`src/rtl/cdr_frame_sync.sv`:
```
// ============================================================================
// Module   : cdr_frame_sync
// Brief    : Sync-word hunt/confirm/lock framer for a CDR bit stream; deframes
//            payload MSB-first into bytes and keeps sync/frame debug counters.
// Revision : 1.0
// ============================================================================
`default_nettype none

module cdr_frame_sync #(
  parameter int                SYNC_W      = 16,
  parameter logic [SYNC_W-1:0] SYNC_WORD   = 16'hF628,
  parameter int                FRAME_BYTES = 4,
  parameter int                MAX_MISS    = 2
) (
  input  logic        clk,
  input  logic        rst_n,
  input  logic        sample_en,
  input  logic        bit_in,
  input  logic        clr,
  output logic        locked,
  output logic [7:0]  byte_data,
  output logic        byte_valid,
  output logic        frame_start,
  output logic [7:0]  sync_err_cnt,
  output logic [15:0] frame_cnt
);

  localparam int c_PAY_BITS  = FRAME_BYTES * 8;
  localparam int c_FRAME_LEN = c_PAY_BITS + SYNC_W;
  localparam int c_CNT_W     = $clog2(c_FRAME_LEN + 1);
  localparam int c_FILL_W    = $clog2(SYNC_W + 1);

  localparam logic [c_CNT_W-1:0]  c_FRAME_LEN_V = c_CNT_W'(c_FRAME_LEN);
  localparam logic [c_CNT_W-1:0]  c_PAY_BITS_V  = c_CNT_W'(c_PAY_BITS);
  localparam logic [c_FILL_W-1:0] c_FILL_FULL   = c_FILL_W'(SYNC_W);
  localparam logic [c_FILL_W-1:0] c_FILL_THR    = c_FILL_W'(SYNC_W - 1);
  localparam logic [3:0]          c_MAX_MISS_V  = 4'(MAX_MISS);

  typedef enum logic [1:0] {
    S_HUNT    = 2'd0,
    S_CONFIRM = 2'd1,
    S_LOCKED  = 2'd2
  } state_t;

  state_t r_state;
  state_t w_state_nxt;

  // Only SYNC_W-1 history bits are kept; the incoming bit completes the window.
  logic [SYNC_W-2:0]   r_sr;
  logic [c_FILL_W-1:0] r_fill;
  logic [c_CNT_W-1:0]  r_bit_cnt;
  logic [3:0]          r_miss;
  logic [6:0]          r_byte_sr;
  logic                r_locked;
  logic [7:0]          r_byte_data;
  logic                r_byte_valid;
  logic                r_frame_start;
  logic [7:0]          r_sync_err_cnt;
  logic [15:0]         r_frame_cnt;

  logic [SYNC_W-1:0]   w_nsr;
  logic                w_match;
  logic [c_CNT_W-1:0]  w_idx;
  logic                w_at_end;
  logic                w_pay;
  logic                w_byte_end;
  logic                w_fill_ok;
  logic [3:0]          w_miss_inc;
  logic                w_drop;

  logic                w_lock_ok;
  logic                w_sync_good;
  logic                w_sync_bad;
  logic                w_to_hunt;

  assign w_nsr      = {r_sr, bit_in};
  assign w_match    = (w_nsr == SYNC_WORD);
  assign w_idx      = r_bit_cnt + 1'b1;
  assign w_at_end   = (w_idx == c_FRAME_LEN_V);
  assign w_pay      = (w_idx <= c_PAY_BITS_V);
  assign w_byte_end = w_pay && (w_idx[2:0] == 3'd0);
  assign w_fill_ok  = (r_fill >= c_FILL_THR);
  assign w_miss_inc = r_miss + 1'b1;
  assign w_drop     = (w_miss_inc >= c_MAX_MISS_V);

  // --------------------------------------------------------------------------
  // FSM: state register
  // --------------------------------------------------------------------------
  always_ff @(posedge clk or negedge rst_n) begin
    if (!rst_n) begin
      r_state  <= S_HUNT;
      r_locked <= 1'b0;
    end else if (clr) begin
      r_state  <= S_HUNT;
      r_locked <= 1'b0;
    end else begin
      r_state  <= w_state_nxt;
      r_locked <= (w_state_nxt == S_LOCKED);
    end
  end

  // --------------------------------------------------------------------------
  // FSM: next state and sync-check decisions
  // --------------------------------------------------------------------------
  always_comb begin
    w_state_nxt = r_state;
    w_lock_ok   = 1'b0;
    w_sync_good = 1'b0;
    w_sync_bad  = 1'b0;
    w_to_hunt   = 1'b0;
    if (sample_en) begin
      case (r_state)
        S_HUNT: begin
          if (w_fill_ok && w_match) begin
            w_state_nxt = S_CONFIRM;
          end
        end
        S_CONFIRM: begin
          if (w_at_end) begin
            if (w_match) begin
              w_state_nxt = S_LOCKED;
              w_lock_ok   = 1'b1;
            end else begin
              w_state_nxt = S_HUNT;
              w_to_hunt   = 1'b1;
            end
          end
        end
        S_LOCKED: begin
          if (w_at_end) begin
            if (w_match) begin
              w_sync_good = 1'b1;
            end else begin
              w_sync_bad = 1'b1;
              if (w_drop) begin
                w_state_nxt = S_HUNT;
                w_to_hunt   = 1'b1;
              end
            end
          end
        end
        default: begin
          w_state_nxt = S_HUNT;
        end
      endcase
    end
  end

  // --------------------------------------------------------------------------
  // Datapath: shift register, counters, byte assembly, strobes
  // --------------------------------------------------------------------------
  always_ff @(posedge clk or negedge rst_n) begin
    if (!rst_n) begin
      r_sr           <= '0;
      r_fill         <= '0;
      r_bit_cnt      <= '0;
      r_miss         <= '0;
      r_byte_sr      <= '0;
      r_byte_data    <= '0;
      r_byte_valid   <= 1'b0;
      r_frame_start  <= 1'b0;
      r_sync_err_cnt <= '0;
      r_frame_cnt    <= '0;
    end else if (clr) begin
      r_sr           <= '0;
      r_fill         <= '0;
      r_bit_cnt      <= '0;
      r_miss         <= '0;
      r_byte_sr      <= '0;
      r_byte_data    <= '0;
      r_byte_valid   <= 1'b0;
      r_frame_start  <= 1'b0;
      r_sync_err_cnt <= '0;
      r_frame_cnt    <= '0;
    end else begin
      r_byte_valid  <= 1'b0;
      r_frame_start <= 1'b0;
      if (sample_en) begin
        r_sr <= w_nsr[SYNC_W-2:0];

        // Bit position restarts after every sync check, good or bad.
        if (r_state == S_HUNT) begin
          r_bit_cnt <= '0;
          if (r_fill != c_FILL_FULL) begin
            r_fill <= r_fill + 1'b1;
          end
        end else begin
          r_bit_cnt <= w_at_end ? '0 : w_idx;
        end

        // A window is already full when falling back to HUNT.
        if (w_to_hunt) begin
          r_fill <= c_FILL_FULL;
        end

        if ((r_state == S_LOCKED) && w_pay) begin
          r_byte_sr <= {r_byte_sr[5:0], bit_in};
          if (w_byte_end) begin
            r_byte_data  <= {r_byte_sr, bit_in};
            r_byte_valid <= 1'b1;
          end
        end

        if (w_lock_ok) begin
          r_miss <= '0;
        end

        if (w_sync_good) begin
          r_frame_start <= 1'b1;
          r_frame_cnt   <= r_frame_cnt + 1'b1;
          r_miss        <= '0;
        end

        if (w_sync_bad) begin
          r_miss <= w_miss_inc;
          if (r_sync_err_cnt != 8'hFF) begin
            r_sync_err_cnt <= r_sync_err_cnt + 1'b1;
          end
        end
      end
    end
  end

  assign locked       = r_locked;
  assign byte_data    = r_byte_data;
  assign byte_valid   = r_byte_valid;
  assign frame_start  = r_frame_start;
  assign sync_err_cnt = r_sync_err_cnt;
  assign frame_cnt    = r_frame_cnt;

endmodule

`default_nettype wire

```
`config.mk`:
```
export PLATFORM = ihp-sg13g2
export DESIGN_NAME = cdr_frame_sync
export DESIGN_NICKNAME = d
export VERILOG_FILES = /design/src/rtl/cdr_frame_sync.sv
export SDC_FILE = /design/constraint.sdc
export NUM_CORES = 1
export LEC_CHECK = 0
export BUFFER_PORTS_ARGS = -buffer_cell sg13g2_buf_1
export CAP_MARGIN = 10
export CORE_ASPECT_RATIO = 0.5
export CORE_MARGIN = 18
export CORE_UTILIZATION = 40
export DETAILED_ROUTE_END_ITERATION = 7
export SYNTH_ARGS = -nofsm -noshare
export SYNTH_HDL_FRONTEND = slang
export SYNTH_SLANG_ARGS = --single-unit
```
`constraint.sdc`:
```
create_clock -name clk -period 2.1 [get_ports clk]
set_input_delay 0.105 -clock clk [delete_from_list [all_inputs] [get_ports clk]]
set_output_delay 0.105 -clock clk [all_outputs]
set_load 0.01 [all_outputs]
```
## After elaboration in Yosys (flattened, before gate mapping)

Index checks and enable logic that the tools add are counted.

| word-level totals | value |
|---|---|
| flip-flop bits (word level) | 74 |
| input bits | 5 |
| logic and storage cells | 109 |
| output and inout bits | 35 |

| cells by class | value |
|---|---|
| reduce and logical (&&, ||, !) cells | 20 |
| add/sub/neg operators | 5 |
| order comparisons | 3 |
| mux-type cells | 62 |
| equal/unequal tests | 7 |

Operators with widths:

| operator | count |
|---|---|
| $mux 8 | 8 |
| $mux 16 | 3 |
| $mux 15 | 2 |
| $mux 5 | 5 |
| $mux 6 | 4 |
| $mux 1 | 22 |
| $mux 7 | 3 |
| $mux 4 | 5 |
| $add 16x1->16 const B | 1 |
| $eq 16x16->1 const B | 1 |
| $mux 2 | 8 |
| $reduce_bool 2->1 | 6 |
| $reduce_and 3->1 | 3 |
| $add 8x1->8 const B | 1 |
| $ne 8x8->1 const B | 1 |
| $add 6x1->6 const B | 1 |
| $eq 6x6->1 const B | 1 |
| $le 6x6->1 const B | 1 |
| $pmux 2 s3 | 1 |
| $reduce_and 2->1 | 3 |
| $reduce_bool 3->1 | 2 |
| $add 5x1->5 const B | 1 |
| $ge 5x4->1 const B | 1 |
| $ne 5x5->1 const B | 1 |
| other kinds (9) | 12 |

## Depth between registers and ports, before layout

Gate-level depths: netlist of run 1.

| depth | value |
|---|---|
| depth after elaboration | 10 |
| depth in mapped cells | 7 |
| gate-level depth less buffers | 6 |

## Least setup slack after synthesis of run 1

OpenSTA, ideal clock, no wires.

| timing path | value |
|---|---|
| path type | reg-to-reg |
| start point | reg r_bit_cnt[0] |
| end point | reg r_frame_cnt[12] (netlist: frame_cnt[12]) |
| path slack | 0.572 ns |
| cell stages (with the launch flop) | 7 |
| data arrival time | 1.402 ns |
| data required time | 1.974 ns |
| period minus slack after synthesis | 1.528 ns |
| path buffers | 0 |
| library setup time | 0.126 ns |
| cells stage by stage | dfrbpq_1 -> nand4_1 -> or3_1 -> nor4_2 -> nand3_1 -> or3_1 -> a21oi_1 |

| between the ends | value |
|---|---|
| cells in the longest elaborated chain, start to end | 7 |

RTL lines:

| item | line | text |
|---|---|---|
| from (decl) | 51 | `logic [c_CNT_W-1:0] r_bit_cnt;` |
| from (signal assigned) | 188 | `r_bit_cnt <= w_at_end ? '0 : w_idx;` |
| $add 6x1->6 | 78 | `assign w_idx = r_bit_cnt + 1'b1;` |
| $eq 6x6->1 | 79 | `assign w_at_end = (w_idx == c_FRAME_LEN_V);` |
| $mux 1 | 130 | `if (w_at_end) begin` |
| $mux 1 | 112 | `case (r_state)` |
| $mux 1 | 111 | `if (sample_en) begin` |
| $reduce_bool 2->1 (no source line) | -- |  |
| $reduce_and 2->1 (no source line) | -- |  |
| to (signal assigned) | 210 | `r_frame_cnt <= r_frame_cnt + 1'b1;` |
| to (decl) | 59 | `logic [15:0] r_frame_cnt;` |

Every way passes these cells.
A chain may end at the register's enable or synchronous reset.

## Worst setup path in the final report of run 1

| timing path | value |
|---|---|
| start point | reg r_sr[10] |
| end point | reg r_frame_cnt[13] (netlist: frame_cnt[13]) |

| between the ends | value |
|---|---|
| cells in the longest elaborated chain, start to end | 7 |

RTL lines:

| item | line | text |
|---|---|---|
| from (decl) | 49 | `logic [SYNC_W-2:0] r_sr;` |
| from (signal assigned) | 179 | `r_sr <= w_nsr[SYNC_W-2:0];` |
| $eq 16x16->1 | 77 | `assign w_match = (w_nsr == SYNC_WORD);` |
| $mux 1 | 131 | `if (w_match) begin` |
| $mux 1 | 130 |  |
| $mux 1 | 112 |  |
| $mux 1 | 111 |  |
| $reduce_bool 2->1 (no source line) | -- |  |
| $reduce_and 2->1 (no source line) | -- |  |

Every way passes these cells.

==> results of run 1 <==
[stage by stage]
step	cell area [sq um]	utilization, %	std cells	hold WS [ns]
4_1_cts	7910	49.9	491	0.0334
2_1_floorplan	6690	-	408	0.202
3_3_place_gp	7130	44.9	468	0.280
6_report	7910	49.9	491	0.0470
5_1_grt	7910	49.9	491	0.0580
3_5_place_dp	7130	44.9	468	0.282
[critical path, cell delays in order, from the launching register on]
cell and delay, ns:
dfrbpq_1 0.19, nand2b_1 0.13, nor4_1 0.46, nand2_1 0.32, nor3_1 0.21, nand4_1 0.17
mux2_1 0.16
[metal layers]
metal	up-vias	global-route usage, %	share of wire, %
Metal1	1632	-	-
Metal2	1413	14.6	52
Metal3	35	10.1	47
Metal4	0	0	1.1
Metal5	-	0	0
[sequential cells by signal (all words and copies together), names as in the netlist]
signal        cells
locked            1
byte_valid        1
r_fill            5
r_bit_cnt         6
r_state           2
frame_start       1
r_byte_sr         7
byte_data         8
r_miss            4
sync_err_cnt      8
frame_cnt        16
r_sr             15
[logic make-up after synthesis]
kind of cell	count (synthesis)
AND/OR/NAND/NOR	218
flip-flops	74
AO/OA/AOI/OAI	72
buffers and inverters	25
XOR/XNOR	17
multiplexers	2
[worst max path at each step]
stage                                      endpoint  slack (ns)
after CTS                 frame_cnt[13]$_DFFE_PN0P_        0.41
after global placement    frame_cnt[13]$_DFFE_PN0P_        0.48
after floorplan           frame_cnt[12]$_DFFE_PN0P_        0.57
after detailed placement  frame_cnt[13]$_DFFE_PN0P_        0.41
after global routing      frame_cnt[13]$_DFFE_PN0P_        0.26
final                     frame_cnt[13]$_DFFE_PN0P_        0.36
[power by group through the flow]
| stage | Clock [mW] | Combinational, mW | Sequential, mW |
|---|---|---|---|
| finish | 1.63 | 0.0723 | 1.92 |
| global route | 1.71 | 0.0817 | 1.92 |
| CTS | 1.65 | 0.0732 | 1.92 |
| detailed placement | 0 | 0.0723 | 1.94 |
| global placement | 0 | 0.0724 | 1.94 |
| floorplan | 0 | 0.0332 | 1.94 |
[synth_stat cells, types with 4 or more instances]
cell type  number
o21ai_1        14
xnor2_1         4
nor3_1          9
xor2_1         13
nor2_1         33
nor2b_1         5
a21oi_1        45
nand4_1        19
dfrbpq_1       74
nand3_1        13
nand2_1        76
and2_1         12
or4_1           4
inv_1           8
a22oi_1         5
or2_1           7
nor4_1          5
buf_1          16
nand2b_1       22
a21o_1          5
or3_1           4
and4_1          6
[cell usage in the layout (no fill, tap or decap)]
| master | n |
|---|---|
| nor4_1 | 5 |
| dfrbpq_1 | 74 |
| buf_2 | 3 |
| or2_1 | 7 |
| xor2_1 | 13 |
| nand3b_1 | 2 |
| nor4_2 | 1 |
| mux2_1 | 2 |
| a22oi_1 | 5 |
| inv_1 | 14 |
| nand2_1 | 76 |
| a221oi_1 | 3 |
| xnor2_1 | 4 |
| a21oi_1 | 45 |
| and2_1 | 12 |
| buf_1 | 74 |
| nor2_1 | 33 |
| o21ai_1 | 14 |
| a21o_1 | 5 |
| nor3_1 | 9 |
| nand2b_1 | 22 |
| buf_16 | 16 |
| nand4_1 | 19 |
| and4_1 | 6 |
| or4_1 | 4 |
| buf_8 | 1 |
| nand3_1 | 13 |
| nor2b_1 | 5 |
| or3_1 | 4 |
[area by class of cell]
| class | count | area [sq um] | area share (%) |
|---|---|---|---|
| sequential | 74 | 3630 | 45.8 |
| multi-input combinational | 309 | 2890 | 36.6 |
| clock buffer | 17 | 749 | 9.48 |
| timing repair buffer | 77 | 564 | 7.14 |
| inverter | 8 | 43.5 | 0.551 |
| clock inverter | 6 | 32.7 | 0.413 |
==> impl_results.md, run 1 <==
- Clock slew at reported path FFs: roughly 0.03 ns
- Max-cap violations: 0
- Setup crit end kind: register
- Hold path cells: 2
- DR iter-0 viols: about 160
- Post-CTS resize count: 0
- Reg2Reg Setup Slack: 0.36 ns
- Fmax: 575 MHz
- Metal3 Wirelength: approximately 5600 microns
- Largest net degree at the start of global routing: 17
- Via density: 6.27
- Slew headroom: between 80 and 90%
- Synthesis Warnings: 1
- Via count of the first global-routing pass: about 3200
- RSZ-0062 raised after global routing: no
- Area added between synthesis and finish: 18.3%
- I/O Pins: 40
- Synth top area share: between 50% and 60%
- Netlist cell types: 27
- Clock skew: around 0.0062 ns
- Worst Setup Slack, final: 0.362 ns
- Post-Synthesis Cells: between 400 and 500
- Max-slew violations: 0
- Switching Share: approximately 15%
- GRT Residual Overflow: 0
- Die Height: around 130 microns
- Worst vdd ir: ~5.5 mV
- Fraction of synthesized cell area in xor and xnor cells: around 3.7%
- CTS Hold Bufs: 0
- DRC violations left: 0
- Hold path start: clr
- Nets: 492
- Worst slew pin tran: about 0.50 ns
- Routed WL per cell: around 24 microns
- Outcome: finished, violations left
- FP Rows: 23
- Post-synthesis compound-gate area fraction: 10.4%
- Violations in the final reports: max-fanout violations
- Drt total wl: 11900 microns
- R2r endpoint: frame_cnt[13]$_DFFE_PN0P_
- Sw power: between 500 and 600 uW
- Routed wl Metal4: 131 microns
- FF+latch count, synth: 74
- Worst Path Arrival: 1.92 ns
- DRT antenna net count: 0
- Top post-synthesis cells by area: dfrbpq_1 (54%), nand2_1 (8.2%), a21oi_1 (6.1%)
- R2R depth: 6
- Width of the die: approximately 220 microns
- Tap Cells: 0
- First-pass GRT wire length: about 20000 microns
- CP max FO: 6
- Mux contribution to synthesized area: less than 1%
- P_int: 3.08 mW
- DR pass1 iterations: 4
- Power, Total: 3.62 mW
- Share of layout cells above drive strength 1: 4.28%
- Required time of the critical path: approximately 2.3 ns
- Hpwl dp: 8790 microns
- Htree depth: 4
- Placer Congestion: about 0.45
- Max-fanout violation count: 1
- Main flop type after synthesis: dfrbpq_1
- Lkg Pwr: 535 nW
- Vias: 3080
- Initial antenna violation count: 0
- GRT Total Usage: under 10%
- Antenna Cells: 0
- Die footprint: roughly 28000 sq um
- Hold Path Class: in -> reg
- Sequential group share of total power: 53.1%
- CTS Buffer Depth: 2
- Comb power frac: under 10%
- Worst r2r src: r_sr[10]$_DFFE_PN0P_
- Syn_nets: 413
- Worst Hold End: r_sr[9]$_DFFE_PN0P_
- Post-synthesis simple-gate area fraction: between 20 and 30%
- P per Cell Area: about 460 nW/um^2
- Filler Cells Inserted: 911
- Finish-stage setup viols: 0
- Port bufs: 39
- Syn_area_per_cell: roughly 16 sq um
- Setup TNS Final: 0 ns
- Core area: 15900 sq um
- TritonCTS clock tree: done
- Tcrit/Tclk final: 82.8%
- Initial Util: a little over two fifths
- Yosys top cell by area: dfrbpq_1
- Post-route minimum period: 1.74 ns
- CTS sink cnt: 74
- Worst setup path start: r_sr[10]$_DFFE_PN0P_
- Sequential area share after synthesis: 54.2%
- Startpoint Class: register
- WL Metal2: 6190 microns
- Post-CTS Setup Bufs: 0
- Main combinational cell family by area after synthesis: simple AND/OR/NAND/NOR gates
- Crit path kind: reg -> reg
- Clk pwr share: 44.9%
- Clk root buf: buf_8
- Num CTS Buffers: 17
- Final hold violations: 0
- Place WS: between 0.4 and 0.5 ns
- Clk Latency, worst-skew pair: ~0.29 ns
- Post-Syn Area: 6690 sq um
Note: power is estimated with default switching activity, not from simulation.
==> inputs of run 2 (changes only) <==
==> constraint.sdc (replaced) <==
create_clock -name clk -period 1.4 [get_ports clk]
set_input_delay 0.07 -clock clk [delete_from_list [all_inputs] [get_ports clk]]
set_output_delay 0.07 -clock clk [all_outputs]
set_load 0.01 [all_outputs]
==> run 2 against run 1 <==
Compared with the run above: count of clock-buffer cells in the layout up 9; total power grew 53%; register-to-register slack got worse by 0.28 ns; the flow still finishes with violations (max-fanout violations); via count is 1.9% higher; non-clock buffer count grew 28; largest power group unchanged; cell count rose by 7.5%; hold slack gained 0.034 ns; flip-flop and latch count unchanged; sequential share of layout area shrank 1.9 points; die area is the same; first-iteration DRC count decreased by 14%; routed wire length is 1.8% higher.
==> impl_results.md, run 2 (synthesis gave the netlist of run 1 again) <==
- Via density: 5.94
- Die Height: about 130 microns
- Max stage delay on crit path: 0.21 ns
- CTS Hold Bufs: 0
- Port bufs: 39
- Routed WL per cell: approximately 23 microns
- Via count of the first global-routing pass: about 3200
- Worst vdd ir: between 10 and 15 mV
- Critical-path cell list: nand4_1, buf_1, nor3_1, buf_2, buf_2, nand4_1, xnor2_1, nor2b_1
- I/O Pins: 40
- Tcrit/Tclk final: between 90% and 100%
- Largest net degree at the start of global routing: 17
- Worst Path Arrival: between 1 and 1.5 ns
- CTS sink cnt: 74
- Worst r2r src: r_bit_cnt[1]$_DFFE_PN0P_
- Footprint of the multi-input gates: 2940 sq um
- DR iter-0 viols: approximately 140
- Share of layout cells above drive strength 1: 8.33%
- Post-route minimum period: around 1.3 ns
- Clk Latency, worst-skew pair: approximately 0.3 ns
- Fmax: between 700 and 800 MHz
- Cell at the slowest stage of the critical path: dfrbpq_2
- R2R depth: 8
- Most frequent cells in the layout: buf_1 (100), nand2_1 (75), dfrbpq_1 (70)
- Hold path cells: 2
- Lkg Pwr: slightly above 500 nW
- FP Rows: 23
- Slew headroom: 90.6%
- CP bufs+invs: 3
- Clk root buf: buf_8
- Die footprint: about 28000 sq um
- Hold Path Class: in -> reg
- Crit path kind: reg -> reg
- Antenna Cells: 0
- Initial Util: between 40% and 50%
- Max-slew violations: 0
- Area of placed instances: approximately 7300 sq um
- Num CTS Buffers: 17
- Sequential cell area: 3630 sq um
- Hpwl dp: ~9100 microns
- Util after Layout: 52.1%
- DR pass1 iterations: 4
- Power, Total: around 5.5 mW
- P per Cell Area: between 600 and 700 nW/um^2
- Drt total wl: approximately 12000 microns
- Htree depth: 4
- TritonCTS clock tree: done
- Hold path start: clr
- Area added between synthesis and finish: 23.5%
- RSZ-0062 raised after global routing: yes
- Clock slew at reported path FFs: around 0.030 ns
- CTS Buffer Depth: 2
- Core area: 15900 sq um
- Setup TNS Final: 0 ns
- CP max FO: 7
- Outcome: finished, violations left
- Nets: 520
- Initial antenna violation count: 0
- Tap Cells: 0
- Max FFs per register: 16
- Reg2Reg Setup Slack: about 0.079 ns
- Commonest non-fill, non-tap cell in the layout: buf_1
- CP top delay family: simple AND/OR/NAND/NOR gates
- First-pass GRT wire length: between 15000 and 20000 microns
- DRC violations left: 0
- Worst Hold End: r_state[1]$_DFF_PN0_
- Clock skew: between 0.01 and 0.015 ns
- Max-cap violations: 0
- Required time of the critical path: between 1.5 and 2 ns
- DRT antenna net count: 0
- Worst slew pin tran: between 0.2 and 0.25 ns
- Startpoint Class: register
- Setup crit end kind: register
- Vias: roughly 3100
- Filler Cells Inserted: between 900 and 1000
- Final hold violations: 0
- Finish-stage setup viols: 0
- Violations in the final reports: max-fanout violations
- GRT Residual Overflow: 0
- Placer Congestion: about 0.45
- Max-fanout violation count: 1
- R2r endpoint: frame_cnt[2]$_DFFE_PN0P_
- Width of the die: roughly 220 microns
- GRT Total Usage: between 6 and 7%
- Final instance area: just over 8000 sq um
## run 2: changes by cell type in the layout (fill, tap and decap cells not counted), moves of 2 or more
cell      previous run  this run
nor3_2               0         2
nor3_1               9         7
dfrbpq_1            74        70
buf_2                3        13
nor4_2               1         3
buf_1               74       100
nor4_1               5         3
dfrbpq_2             0         4
## run 2: area by class of cell
type	instances	area share (%)
timing repair buffer	105	9.60
sequential	74	44.0
clock buffer	26	9.86
multi-input combinational	309	35.6
clock inverter	6	0.395
inverter	8	0.527
## run 2: report_power, final
part,switching [mW],total (mW),internal [mW]
Sequential,0.00874,2.88,2.88
Clock,0.751,2.54,1.79
Combinational,0.0815,0.115,0.0339
Total,0.842,5.54,4.70
## run 2: worst max-delay path by stage
stage | start | to | slack, ns | cells past startpoint
3_3_place_gp | r_sr[10]$_DFFE_PN0P_ | frame_cnt[8]$_DFFE_PN0P_ | 0.09 | 8
2_1_floorplan | r_bit_cnt[1]$_DFFE_PN0P_ | frame_cnt[12]$_DFFE_PN0P_ | -0.07 | 6
4_1_cts | r_sr[6]$_DFFE_PN0P_ | r_fill[0]$_DFFE_PN0P_ | 0.06 | 7
3_5_place_dp | r_sr[10]$_DFFE_PN0P_ | frame_cnt[15]$_DFFE_PN0P_ | 0.06 | 8
5_1_grt | r_sr[6]$_DFFE_PN0P_ | r_fill[0]$_DFFE_PN0P_ | -0.01 | 7
6_report | r_bit_cnt[1]$_DFFE_PN0P_ | frame_cnt[2]$_DFFE_PN0P_ | 0.08 | 8
## run 2: repair_timing
action,in CTS,in global routing
resized for setup,0,11
setup buffers,0,3
endpoints found under the setup margin,0,17
## run 2: through the flow
step / hold WS, ns / std cells / setup WS, ns
after CTS: 0.0715 / 525 / 0.0577
after global placement: 0.281 / 493 / 0.0920
final: 0.0806 / 528 / 0.0795
after global routing: 0.0791 / 528 / -0.0146
after floorplan: 0.167 / 408 / -0.0680
after detailed placement: 0.287 / 493 / 0.0615
## run 2: layer usage
layer	wire length [microns]	up-vias	track usage, %
Metal5	0	-	0
Metal1	-	1701	-
Metal3	5740	24	10.6
Metal4	83	0	0
Metal2	6290	1412	14.4
==> inputs of run 3 (changes only) <==
--- a/config.mk
+++ b/config.mk
@@ -11,6 +11,7 @@
 export CORE_MARGIN = 18
 export CORE_UTILIZATION = 40
 export DETAILED_ROUTE_END_ITERATION = 7
+export GPL_TIMING_DRIVEN = 0
 export SYNTH_ARGS = -nofsm -noshare
 export SYNTH_HDL_FRONTEND = slang
 export SYNTH_SLANG_ARGS = --single-unit
==> run 3 against run 2 <==
Compared with the run above: the flow finishes with violations (max-fanout violations, negative setup slack); first-iteration DRC count is 29% lower; clock skew is 0.0080 ns higher; hold slack worse by 0.048 ns; global-route usage is 0.33 points higher; cell count is 1.5% higher; utilization is 0.65 points higher; worst setup slack worse by 0.13 ns; sequential power hardly changed; critical path type unchanged.
==> impl_results.md, run 3 (synthesis gave the netlist of run 1 again) <==
- Vias: ~3200
- Setup crit end kind: register
- Final hold violations: 0
- Tcrit/Tclk final: 104%
- Nets: 529
- DR pass1 iterations: 4
- Worst Path Arrival: around 1.6 ns
- Largest net degree at the start of global routing: 17
- Final instance area: approximately 8400 sq um
- Core area: around 16000 sq um
- Clock skew: ~0.019 ns
- Num CTS Buffers: 17
- Hpwl dp: roughly 9300 microns
- Max-slew violations: 0
- CTS Buffer Depth: 2
- First-pass GRT wire length: a little over 20000 microns
- Hold path start: bit_in
- Placer Congestion: approximately 0.45
- Max-cap violations: 0
- Worst slew pin tran: between 0.2 and 0.3 ns
- Routed WL per cell: ~24 microns
- Footprint of the multi-input gates: approximately 2900 sq um
- Sequential cell area: approximately 3600 sq um
- Clk root buf: buf_8
- Crit path kind: reg -> reg
- Worst Setup Slack, final: -0.0542 ns
- Metal4 usage: less than 1%
- Required time of the critical path: roughly 1.6 ns
- DRC violations left: 0
- Outcome: finished, violations left
- Metal2 GRT Util: around 16%
- Area of placed instances: between 7000 and 8000 sq um
- DRT antenna net count: 0
- Area added between synthesis and finish: 25.1%
- Finish-stage setup viols: 12
- Die Height: between 100 and 150 microns
- Max-fanout violation count: 1
- Drt total wl: ~13000 microns
- Lkg Pwr: slightly above 500 nW
- Reg2Reg Setup Slack: -0.05 ns
- CP max FO: 4
- GRT Residual Overflow: 0
- Tap Cells: 0
- Via count of the first global-routing pass: between 3000 and 4000
- Violations in the final reports: max-fanout violations, negative setup slack
- Critical-path cell list: or2_1, or4_1, nor4_2, buf_2, nand3_1, buf_1, or3_1, a21oi_1
- Slew headroom: roughly nine tenths
- Width of the die: 219 microns
- Commonest non-fill, non-tap cell in the layout: buf_1
- Share of layout cells above drive strength 1: slightly above 8%
- Max stage delay on crit path: between 0.2 and 0.3 ns
- Worst vdd ir: between 20 and 25 mV
- Initial Util: between 40% and 50%
- Worst r2r src: r_sr[7]$_DFFE_PN0P_
- Clock slew at reported path FFs: ~0.03 ns
- TritonCTS clock tree: done
- DR iter-0 viols: just under 100
- Via density: approximately 6.0
- GRT Total Usage: 6.47%
- Clk Latency, worst-skew pair: about 0.30 ns
- Port bufs: 37
- CTS sink cnt: 74
- Fin Hold WS: about 0.032 ns
- Antenna Cells: 0
- Cell at the slowest stage of the critical path: or4_1
- Filler Cells Inserted: 881
- CP bufs+invs: 2
- Busiest grt layer: Metal2
- P per Cell Area: around 660 nW/um^2
- Post-route minimum period: approximately 1.5 ns
- I/O Pins: 40
- Max FFs per register: 16
- Initial antenna violation count: 0
- Worst setup path start: r_sr[7]$_DFFE_PN0P_
- CTS Hold Bufs: 0
- Most frequent cells in the layout: buf_1 (115), nand2_1 (75), dfrbpq_1 (64)
- Htree depth: 4
- Die footprint: 27900 sq um
- GRT Metal3 Usage: 10.7%
- Hold Path Class: in -> reg
- Startpoint Class: register
- CP top delay family: simple AND/OR/NAND/NOR gates
- FP Rows: 23
- RSZ-0062 raised after global routing: yes
- Fmax: between 600 and 700 MHz
==> run 3: layer usage <==
metal | up-vias | wire (microns)
Metal5 | - | 0
Metal4 | 0 | 259
Metal3 | 49 | 5860
Metal2 | 1430 | 6870
Metal1 | 1718 | -
==> run 3: path summary, 6_finish.rpt <==
check                                                  to  depth (start not counted)
worst min register to register   byte_data[6]$_DFFE_PN0P_                          2
min in group asynchronous            r_sr[12]$_DFFE_PN0P_                          2
max in group asynchronous        frame_cnt[4]$_DFFE_PN0P_                          4
worst min-delay path             byte_data[0]$_DFFE_PN0P_                          3
worst max-delay path            frame_cnt[12]$_DFFE_PN0P_                          8
worst max register to register  frame_cnt[12]$_DFFE_PN0P_                          8
==> run 3: timing repair <==
item	in CTS	in global routing
gates cloned	0	0
setup buffers	23	9
pin swaps	10	15
setup endpoints to repair	45	43
resized for setup	14	10
==> run 3: tightest hold or removal path, delay by kind of cell <==
kind | cells | cell delay, ns
compound gates | 1 | 0.05
buf+inv | 1 | 0.11
simple gates | 1 | 0.05
==> run 3: stage by stage <==
step / util (%) / power, mW / setup WS (ns) / std cells / TNS [ns]
after CTS: 52.1 / 5.56 / -0.0245 / 530 / -0.0245
after floorplan: - / 2.96 / -0.0680 / 408 / -0.131
after detailed placement: 45.4 / 3.03 / -0.403 / 477 / -5.51
after global routing: 52.7 / 5.68 / -0.135 / 536 / -2.27
final: 52.7 / 5.53 / -0.0542 / 536 / -0.269
after global placement: 43.9 / 3.02 / -0.749 / 445 / -59.49
==> run 3: cell type report <==
class,instances,share of cell area [%]
Timing Repair Buffer,98,9.22
Buffer,16,1.41
Sequential cell,74,43.6
Clock buffer,25,9.66
Inverter,8,0.521
Multi-Input combinational cell,309,35.2
Clock inverter,6,0.391
==> run 3: power breakdown <==
group	total, mW	switching [mW]	internal (mW)
Sequential	2.88	0.00837	2.88
Combinational	0.118	0.0855	0.0321
Clock	2.52	0.738	1.79
Total	5.53	0.832	4.69
